==> config.mk <==
export PLATFORM = ihp-sg13g2
export DESIGN_NAME = armleo_rr_dispatcher
export DESIGN_NICKNAME = d
export VERILOG_FILES = /design/src/rtl/armleo_rr_pkg.sv /design/src/rtl/armleo_rr_pick.sv /design/src/rtl/armleo_rr_dispatcher.sv
export SDC_FILE = /design/constraint.sdc
export NUM_CORES = 1
export LEC_CHECK = 0
export BUFFER_PORTS_ARGS = -buffer_cell sg13g2_buf_2
export CORE_ASPECT_RATIO = 0.9
export CORE_MARGIN = 22
export CORE_UTILIZATION = 48
export DETAILED_ROUTE_END_ITERATION = 8
export GPL_ROUTABILITY_DRIVEN = 1
export PLACE_DENSITY = 0.77
export SYNTH_ARGS = -nofsm -noshare
export SYNTH_HDL_FRONTEND = slang
export SYNTH_SLANG_ARGS = --single-unit
export TNS_END_PERCENT = 20
==> constraint.sdc <==
create_clock -name clk -period 2 [get_ports clk]
set_clock_uncertainty 0.1 [all_clocks]
set_input_delay 0.2 -clock clk [delete_from_list [all_inputs] [get_ports clk]]
set_output_delay 0.2 -clock clk [all_outputs]
set_load 0.005 [all_outputs]
==> src/rtl/armleo_rr_pkg.sv <==
// Shared round-robin helpers, used by both the dispatcher and the arbiter.
package armleo_rr_pkg;

  localparam int unsigned RR_MIN_WIDTH = 2;

  // Index width for a WIDTH-entry rotation; never narrower than one bit.
  function automatic int unsigned idx_width(input int unsigned width);
    return (width > 1) ? $clog2(width) : 1;
  endfunction

  // (idx + 1) mod width, valid for idx < width.
  function automatic int unsigned rr_next(input int unsigned idx, input int unsigned width);
    return (idx + 1 >= width) ? 0 : idx + 1;
  endfunction

endpackage

==> src/rtl/armleo_rr_pick.sv <==
// Combinational rotating-priority picker: first set mask bit at or after rotation.
module armleo_rr_pick
  import armleo_rr_pkg::*;
#(
  parameter int unsigned WIDTH = 4,
  parameter int unsigned IDX_W = idx_width(WIDTH)
) (
  input  logic [WIDTH-1:0] mask,
  input  logic [IDX_W-1:0] rotation,
  output logic [WIDTH-1:0] pick,
  output logic [IDX_W-1:0] idx,
  output logic             any
);

  logic [WIDTH-1:0] rotated;
  logic [WIDTH-1:0] first;
  logic             found;

  // Rotate right so the priority lane sits at bit 0, scan, then rotate back.
  assign rotated = WIDTH'({mask, mask} >> rotation);

  always_comb begin
    first = '0;
    found = 1'b0;
    for (int unsigned i = 0; i < WIDTH; i++) begin
      if (rotated[i] && !found) begin
        first[i] = 1'b1;
        found    = 1'b1;
      end
    end
  end

  assign pick = WIDTH'(({first, first} << rotation) >> WIDTH);

  always_comb begin
    idx = '0;
    for (int unsigned i = 0; i < WIDTH; i++) begin
      if (pick[i]) idx = IDX_W'(i);
    end
  end

  assign any = |mask;

endmodule

==> src/rtl/armleo_rr_dispatcher.sv <==
// Round-robin 1-to-N stream dispatcher with a one-entry holding register per lane.
module armleo_rr_dispatcher
  import armleo_rr_pkg::*;
#(
  parameter int unsigned WIDTH      = 4,
  parameter int unsigned DATA_WIDTH = 32
) (
  input  logic                          clk,
  input  logic                          rst_n,
  input  logic                          in_valid,
  output logic                          in_ready,
  input  logic [DATA_WIDTH-1:0]         in_data,
  output logic [idx_width(WIDTH)-1:0]   in_lane_idx,
  output logic [WIDTH-1:0]              out_valid,
  input  logic [WIDTH-1:0]              out_ready,
  output logic [WIDTH*DATA_WIDTH-1:0]   out_data
);

  localparam int unsigned IDX_W = idx_width(WIDTH);

  logic [IDX_W-1:0]      rotation;
  logic [WIDTH-1:0]      free;
  logic [WIDTH-1:0]      sel_onehot;
  logic [IDX_W-1:0]      sel_idx;
  logic                  any_free;
  logic                  load;
  logic [DATA_WIDTH-1:0] lane_data [WIDTH];

  // A lane being drained this cycle can take the next word.
  assign free = ~out_valid | out_ready;

  armleo_rr_pick #(
    .WIDTH (WIDTH),
    .IDX_W (IDX_W)
  ) u_pick (
    .mask     (free),
    .rotation (rotation),
    .pick     (sel_onehot),
    .idx      (sel_idx),
    .any      (any_free)
  );

  assign in_ready    = any_free;
  assign in_lane_idx = sel_idx;
  assign load        = in_valid && any_free;

  always_ff @(posedge clk or negedge rst_n) begin
    if (!rst_n) begin
      rotation <= '0;
    end else if (load) begin
      rotation <= IDX_W'(rr_next(32'(sel_idx), WIDTH));
    end
  end

  // Load wins over drain on the same lane, so out_valid stays set across it.
  always_ff @(posedge clk or negedge rst_n) begin
    if (!rst_n) begin
      out_valid <= '0;
      for (int unsigned i = 0; i < WIDTH; i++) lane_data[i] <= '0;
    end else begin
      for (int unsigned i = 0; i < WIDTH; i++) begin
        if (load && sel_onehot[i]) begin
          out_valid[i] <= 1'b1;
          lane_data[i] <= in_data;
        end else if (out_ready[i]) begin
          out_valid[i] <= 1'b0;
        end
      end
    end
  end

  always_comb begin
    out_data = '0;
    for (int unsigned i = 0; i < WIDTH; i++) begin
      out_data[i*DATA_WIDTH +: DATA_WIDTH] = lane_data[i];
    end
  end

endmodule

# After elaboration in Yosys (flattened, before gate mapping)
# Cells that the tools add are included.
[op_classes]
reduce_logical = 16
bitwise = 2
n_lt_le_gt_ge = 1
n_addsub = 1
n_shift = 2
muxes = 18
[ops]
columns = ["op", "count"]
rows = [
  ["2-to-1 mux 1 bit", 15],
  ["logical AND 1 bit", 8],
  ["nonzero test 2 bit", 4],
  ["<< shifter 8 x 2 -> 8 bit", 1],
  ["right shift 8 x 2 -> 4 bit", 1],
  ["2-to-1 mux 2 bit", 3],
  ["inverter 4 bit", 1],
  ["bitwise OR 4 bit", 1],
  ["OR reduction 4 bit", 1],
  ["adder 2 x 1 -> 3 bit (second input constant)", 1],
  ["greater-or-equal comparator 3 bit (second input constant)", 1],
  ["zero test 1 bit", 3],
]
[totals]
elab_cells = 49
ff_bits = 134
output_inout_bits = 135

# Depth between registers and ports, before layout
# Gate-level depths: netlist of run 1.
[depth]
ltp_word = 20
depth_mapped = 7

# Cells and area by module
# From an unflattened synthesis of run 1, not the netlist that was laid out.
[unflattened]
hier_cells = 328
area_unflattened_um2 = 9728.7
[by_module_without_submodules]
columns = ["module", "instances", "cells_each", "area_each_um2", "seq_area_each_um2"]
rows = [
  ["armleo_rr_dispatcher", 1, 295, 9393.1, 6564.5],
  ["armleo_rr_pick", 1, 33, 335.6, 0.0],
]

# Least setup slack after synthesis of run 1
# Ideal clock, no wire load.
[synth_path]
kind = "reg-to-reg"
start = "reg out_valid[0]"
end = "reg lane_data (netlist bit out_data[66])"
path_slack_ns = 0.808
path_stages_with_launch = 7
t_required_ns = 1.778
synth_period_minus_slack_ns = 1.192
arrival_ns = 0.970
n_path_buf = 1
path_cell_list = "dfrbpq_1 > nor2b_2 > a22oi_1 > nand2b_1 > a21oi_2 > buf_8 > mux2_1"
[synth_via]
elab_chain_len = 15
word_cells_on_any_way = 19
[synth_rtl]
columns = ["item", "line_no", "source"]
rows = [
  ["from (decl)", "armleo_rr_dispatcher.sv:14", "output logic [WIDTH-1:0] out_valid,"],
  ["from (signal assigned)", "armleo_rr_dispatcher.sv:58", "out_valid <= '0;"],
  ["from (signal, indexed assignment)", "armleo_rr_dispatcher.sv:63", "out_valid[i] <= 1'b1;"],
  ["from (signal, indexed assignment)", "armleo_rr_dispatcher.sv:66", "out_valid[i] <= 1'b0;"],
  ["inverter 4 bit (*)", "armleo_rr_dispatcher.sv:30", "assign free = ~out_valid | out_ready;"],
  ["bitwise OR 4 bit (*)", "armleo_rr_dispatcher.sv:30", ""],
  ["right shift 8 x 2 -> 4 bit", "armleo_rr_pick.sv:20", "assign rotated = WIDTH'({mask, mask} >> rotation);"],
  ["2-to-1 mux 1 bit", "armleo_rr_pick.sv:26", "if (rotated[i] && !found) begin"],
  ["zero test 1 bit", "armleo_rr_pick.sv:26", ""],
  ["logical AND 1 bit", "armleo_rr_pick.sv:26", ""],
  ["2-to-1 mux 1 bit", "armleo_rr_pick.sv:26", ""],
  ["zero test 1 bit", "armleo_rr_pick.sv:26", ""],
  ["logical AND 1 bit", "armleo_rr_pick.sv:26", ""],
  ["2-to-1 mux 1 bit", "armleo_rr_pick.sv:26", ""],
  ["zero test 1 bit", "armleo_rr_pick.sv:26", ""],
  ["logical AND 1 bit", "armleo_rr_pick.sv:26", ""],
  ["2-to-1 mux 1 bit", "armleo_rr_pick.sv:26", ""],
  ["<< shifter 8 x 2 -> 8 bit", "armleo_rr_pick.sv:33", "assign pick = WIDTH'(({first, first} << rotation) >> WIDTH);"],
  ["logical AND 1 bit (*)", "armleo_rr_dispatcher.sv:62", "if (load && sel_onehot[i]) begin"],
  ["to (signal, indexed assignment)", "armleo_rr_dispatcher.sv:64", "lane_data[i] <= in_data;"],
  ["to (decl)", "armleo_rr_dispatcher.sv:27", "logic [DATA_WIDTH-1:0] lane_data [WIDTH];"],
]
# Every way passes the cells marked *; elsewhere a longest branch is shown, timed or not.
# A chain may end at the register's enable or synchronous reset.

# Worst setup path in the final report of run 1
[layout_path]
start = "in out_ready[0]"
end = "reg lane_data (netlist bit out_data[45])"
[layout_via]
elab_chain_len = 14
word_cells_on_any_way = 18
[layout_rtl]
columns = ["item", "line_no", "source"]
rows = [
  ["from (decl)", "armleo_rr_dispatcher.sv:15", "input logic [WIDTH-1:0] out_ready,"],
  ["bitwise OR 4 bit (*)", "armleo_rr_dispatcher.sv:30", ""],
  ["right shift 8 x 2 -> 4 bit", "armleo_rr_pick.sv:20", ""],
  ["2-to-1 mux 1 bit", "armleo_rr_pick.sv:26", ""],
  ["zero test 1 bit", "armleo_rr_pick.sv:26", ""],
  ["logical AND 1 bit", "armleo_rr_pick.sv:26", ""],
  ["2-to-1 mux 1 bit", "armleo_rr_pick.sv:26", ""],
  ["zero test 1 bit", "armleo_rr_pick.sv:26", ""],
  ["logical AND 1 bit", "armleo_rr_pick.sv:26", ""],
  ["2-to-1 mux 1 bit", "armleo_rr_pick.sv:26", ""],
  ["zero test 1 bit", "armleo_rr_pick.sv:26", ""],
  ["logical AND 1 bit", "armleo_rr_pick.sv:26", ""],
  ["2-to-1 mux 1 bit", "armleo_rr_pick.sv:26", ""],
  ["<< shifter 8 x 2 -> 8 bit", "armleo_rr_pick.sv:33", ""],
  ["logical AND 1 bit (*)", "armleo_rr_dispatcher.sv:62", ""],
]
# Marks and branches as above.

==> reports/qor.yml, run 1 <==
taps: 0
p_leak_nw: 532
slew_viol_final: 0
syn_avg_cell_area_sq_um: 29.4
arrival_ns: 1.81
overflow: 0
yosys.cell_types.count: 26
rsz0062_at_grt: "no"
drt-total-wl_mm: 22.2
drc: 0
grt_max_degree: 17
synth_nets: 368
start_util_pct: 49.0
num_rows: 35
nets: 653
drt_pass1_iterations: 4
synth_comb_area_leader: "multiplexers"
dieArea_sq_mm: 0.0346
tightest_slew_ns: 0.272
cts_setup_buffers: 0
finalNonFillerCells: 618
synth_area_sq_mm: 0.00969
antenna_left: 0
wire_per_inst_um: 36.0
final-hold-violation-count: 0
ir_drop_v: 0.00820
dpl.hpwl_mm: 16.4
synth-main-ff-cell: "dfrbpq_1"
drtIter0Drc: 196
fp.dieH_um: 179
cts_made_buffers: 49
violations: "max-fanout violations"
synthCells: 329
ys_warn_count: 1
synth_compound_area_share_pct: 2.21
cts_num_sinks: 134
cap_violations: 0
ys_seq_area_share_pct: 67.8
outcome: "finished, violations left"
root_buffer: "buf_8"
clock_path_buffers: 3
clock_latency_ns: 0.36
routabilityCongestion: 0.586
fin_crit_sh_pct: 83.7
synth_commonest_cells: "134 x dfrbpq_1, 126 x mux2_1, 10 x nand2_1"
clkTransAtPathRegs_ns: 0.02
tns_ns: 0
fin_crit_ns: 1.67
num_antenna_cells: 0
synthTopCellsByArea: "dfrbpq_1 68%, mux2_1 24%, buf_8 2.2%, nand2_1 0.75%, a21oi_1 0.66%"
drv_fanout: 1
dp.cells: 530
vias_per_cell: 5.78
ys_seq_elements: 134
h-tree-depth: 5
io_buffers: 173
netlist.area_leader.share_pct: 67.8
critical_path.endpoint_type: "flip-flop"
holdCritPathClass: "primary input to flip-flop"
timing.slew.headroom_pct: 89.1
area_growth_pct: 38.8
grt_pass1_wl_mm: 32.6
cp-start-kind: "primary input"
hold_buffers: 33
cts_resized: 0
path_class: "primary input to flip-flop"
num_vias: 3570
path_max_fanout: 8
synth-xor-area-share_pct: 0
die_w_um: 194
setup_violations: 0
synth_most_common_cell: "dfrbpq_1"
ios: 174
drive_above_1_share_pct: 39.6
core_sq_mm: 0.0197
yosys.area_share.simple_pct: 3.05
p_per_area_mw_per_mm2: 913
muxShareOfSynthArea_pct: 24.0
grt_pass1_vias: 3991
required_ns: 2.14
yosysTopAreaCell: "dfrbpq_1"
timing.fmax_ghz: 0.597
antenna_found_initial: 0
grt_util_all_layers_pct: 8.64
cts_tree: "done"
==> path summary, 6_finish.rpt <==
kind | from | to | slack (ns) | depth (start not counted)
max | out_ready[0] | out_data[45]$_DFFE_PN0P_ | 0.33 | 8
min | out_ready[2] | out_valid[2]$_DFFE_PN0P_ | 0.02 | 3
max reg2reg | out_valid[0]$_DFFE_PN0P_ | out_data[45]$_DFFE_PN0P_ | 0.38 | 6
min reg2reg | out_data[21]$_DFFE_PN0P_ | out_data[21]$_DFFE_PN0P_ | 0.21 | 1
max in group asynchronous | rst_n | out_data[110]$_DFFE_PN0P_ | 1.16 | 4
min in group asynchronous | rst_n | out_data[83]$_DFFE_PN0P_ | 0.11 | 2
==> power by group <==
part | switching, mW | internal (mW)
registers | 0.524 | 5.50
logic | 1.11 | 1.77
clock network | 0.986 | 2.37
==> cells in the final DEF (no fill, tap or decap), drive strengths merged <==
cell	n
a21oi	9
nor2	3
and2	1
nor2b	4
nand3	1
or2	2
nand2b	6
dfrbpq	134
a22oi	2
mux2	128
dlygate4sd3	33
a221oi	2
buf	264
a21o	2
nand3b	1
or3	1
nand2	11
nand4	1
inv	8
o21ai	5
==> per-stage QoR <==
stage / area, sq um / hold WS (ns) / utilization, % / worst slack (ns) / total power, mW
finish: 13400 / 0.0196 / 68.0 / 0.326 / 12.3
global route: 13400 / 0.0131 / 68.0 / 0.229 / 12.8
CTS: 13400 / 0.00790 / 68.0 / 0.357 / 12.3
detailed placement: 11400 / 0.209 / 57.5 / 0.396 / 8.90
global placement: 11400 / 0.208 / 57.5 / 0.453 / 8.80
floorplan: 9690 / 0.197 / - / 0.808 / 7.36
==> logic make-up after synthesis <==
kind of cell / count (synthesis)
AND/OR/NAND/NOR: 31
multiplexers: 128
flip-flops: 134
buffers and inverters: 16
AO/OA/AOI/OAI: 20
==> critical path, cell delays in order <==
cell           delay [ns]
dlygate4sd3_1        0.39
buf_2                0.09
nor2b_2              0.10
nand2_1              0.12
a221oi_1             0.21
buf_1                0.22
buf_1                0.27
mux2_1               0.22
==> sequential cells by signal (all words and copies together), names as in the netlist <==
register	cells
out_data	128
out_valid	4
rotation	2
==> per-layer routing <==
metal | global-route usage (%) | routed length [um] | up-vias
Metal1 | - | - | 1857
Metal2 | 21.1 | 11700 | 1681
Metal3 | 14.2 | 10400 | 32
Metal4 | 0.105 | 205 | 0
Metal5 | 0 | 0 | -
==> final cells by class <==
type,instances,area [sq um]
fill,819,6310
clock inverter,6,32.7
multi-input combinational,179,2840
inverter,2,10.9
timing repair buffer,248,2490
sequential,134,6560
clock buffer,49,1500
Note: power is estimated with default switching activity, not from simulation.
==> inputs of run 2 (changes only) <==
==> constraint.sdc (replaced) <==
create_clock -name clk -period 1.8 [get_ports clk]
set_clock_uncertainty 0.1 [all_clocks]
set_input_delay 0.18 -clock clk [delete_from_list [all_inputs] [get_ports clk]]
set_output_delay 0.18 -clock clk [all_outputs]
set_load 0.005 [all_outputs]
==> reports/qor.yml, run 2 (synthesis gave the netlist of run 1 again) <==
outcome: "finished, violations left"  # unchanged
violations: "max-fanout violations"  # unchanged
routabilityCongestion: 0.590  # was 0.586
cap_violations: 0  # unchanged
final_common_cell: "buf_2"  # unchanged
holdCritPathClass: "primary input to flip-flop"  # unchanged
antenna_left: 0  # unchanged
start_util_pct: 49.0  # unchanged
vias_per_cell: 5.93  # was 5.78
clkTransAtPathRegs_ns: 0.03  # was 0.02 ns
wire_per_inst_um: 36.2  # was 36.0 um
h-tree-depth: 5  # unchanged
grt_pass1_vias: 4220  # was 3991
overflow: 0  # unchanged
critical_path.endpoint_type: "flip-flop"  # unchanged
fin_crit_sh_pct: 88.6
ir_drop_v: 0.00988  # was 0.00820 V
cts_made_buffers: 49  # unchanged
wl_metal2_mm: 11.6  # was 11.7 mm
p_per_area_mw_per_mm2: 1010  # was 913 mW/mm^2
timing.slew.headroom_pct: 89.2  # was 89.1%
cts_num_sinks: 134  # unchanged
crit_path_top_delay_cell: "dlygate4sd3_1"  # unchanged
metal4WireLength_um: 288  # was 205 um
dieArea_sq_mm: 0.0346  # unchanged
arrival_ns: 1.74  # was 1.81 ns
largest_reg_flops: 128  # unchanged
path_class: "primary input to flip-flop"  # unchanged
grt_pass1_wl_mm: 33.5  # was 32.6 mm
drv_fanout: 1  # unchanged
cts_setup_buffers: 0  # unchanged
post-place-ws_ns: 0.247  # was 0.396 ns
drt_pass1_iterations: 4  # unchanged
clock_latency_ns: 0.36  # about the same
finalPower_mw: 13.7  # was 12.3 mW
final_cell_mix: "178 x buf_2, 134 x dfrbpq_1, 126 x mux2_1"  # was 180 x buf_2, 134 x dfrbpq_1, 126 x mux2_1
taps: 0  # unchanged
cts_tree: "done"  # unchanged
metal3_length_mm: 10.7  # was 10.4 mm
final-hold-violation-count: 0  # unchanged
area_growth_pct: 39.6  # was 38.8%
rsz0062_at_grt: "no"  # unchanged
cp-start-kind: "primary input"  # unchanged
path_max_fanout: 8  # unchanged
crit_chain: "dlygate4sd3_1 > buf_2 > nand2b_2 > nand2_1 > nand2_1 > a221oi_1 > buf_2 > buf_1 > mux2_1"  # was dlygate4sd3_1 > buf_2 > nor2b_2 > nand2_1 > a221oi_1 > buf_1 > buf_1 > mux2_1
required_ns: 1.94  # was 2.14 ns
grt_util_all_layers_pct: 8.89  # was 8.64%
dpl.hpwl_mm: 16.7  # was 16.4 mm
num_antenna_cells: 0  # unchanged
die_w_um: 194  # unchanged
antenna_found_initial: 0  # unchanged
num_vias: 3707  # was 3570
p_leak_nw: 534  # was 532 nW
num_rows: 35  # unchanged
setup_ws_ns: 0.205  # was 0.326 ns
root_buffer: "buf_8"  # unchanged
drt-total-wl_mm: 22.7  # was 22.2 mm
tightest_slew_ns: 0.270  # was 0.272 ns
ios: 174  # unchanged
grt_max_degree: 17  # unchanged
drtIter0Drc: 197  # was 196
clock_path_buffers: 3  # unchanged
drc: 0  # unchanged
drive_above_1_share_pct: 39.2  # was 39.6%
core_sq_mm: 0.0197  # unchanged
critical-path-max-stage-delay_ns: 0.36  # was 0.39 ns
timing.fmax_ghz: 0.627
fin_crit_ns: 1.60
setup_violations: 0  # unchanged
tns_ns: 0  # unchanged
slew_viol_final: 0  # unchanged
io_buffers: 173  # unchanged
fp.dieH_um: 179  # unchanged
nets: 660  # was 653
-- run 2: cell count changes in the layout (fill, tap and decap cells not counted) --
| cell | previous run | this run |
|---|---|---|
| buf_1 | 31 | 37 |
| buf_2 | 180 | 178 |
| buf_4 | 0 | 1 |
| buf_8 | 37 | 38 |
| dlygate4sd3_1 | 33 | 34 |
-- run 2: path summary, 6_finish.rpt --
| kind | startpoint | slack [ns] | end | cells past startpoint |
|---|---|---|---|---|
| min | out_ready[3] | 0.02 | out_valid[3]$_DFFE_PN0P_ | 3 |
| min reg2reg | out_data[45]$_DFFE_PN0P_ | 0.21 | out_data[45]$_DFFE_PN0P_ | 1 |
| max | out_ready[2] | 0.20 | out_data[47]$_DFFE_PN0P_ | 9 |
| min in group asynchronous | rst_n | 0.08 | out_data[19]$_DFFE_PN0P_ | 2 |
| max reg2reg | out_valid[0]$_DFFE_PN0P_ | 0.26 | out_data[47]$_DFFE_PN0P_ | 6 |
| max in group asynchronous | rst_n | 1.05 | out_data[101]$_DFFE_PN0P_ | 4 |
-- run 2: through the flow --
step / utilization (%) / cells / hold WS [ns] / area, sq um
finish: 68.5 / 625 / 0.0173 / 13500
detailed placement: 57.9 / 536 / 0.209 / 11400
global route: 68.5 / 625 / 0.0186 / 13500
floorplan: - / 329 / 0.177 / 9690
CTS: 68.5 / 625 / 0.00224 / 13500
global placement: 57.9 / 536 / 0.208 / 11400
-- run 2: routing by layer --
metal / vias up / GRT usage [%] / share of wire, %
Metal2: 1770 / 21.4 / 51
Metal4: 2 / 0.0395 / 1.3
Metal1: 1874 / - / -
Metal5: - / 0 / 0.040
Metal3: 61 / 14.8 / 47
-- run 2: timing repair --
item                       CTS  global route
setup endpoints to repair    0             0
hold buffers                34             0
resized for setup            0             0
hold endpoints to repair   130             0
-- run 2: where the power goes --
part,total (mW),switching (mW),internal [mW]
Clock,3.73,1.09,2.64
Combinational,3.25,1.26,1.99
Sequential,6.70,0.594,6.11
-- run 2: worst max-delay path, delay by kind of cell --
family          cells  cell delay (ns)
mux                 1             0.22
compound gates      1             0.18
buf+inv             4             0.87
simple gates        3             0.28
-- run 2: final cells by class --
type	instances	area, sq um
fill	788	6230
multi-input combinational	179	2840
clock buffer	49	1500
sequential	134	6560
clock inverter	6	32.7
timing repair buffer	255	2570
inverter	2	10.9
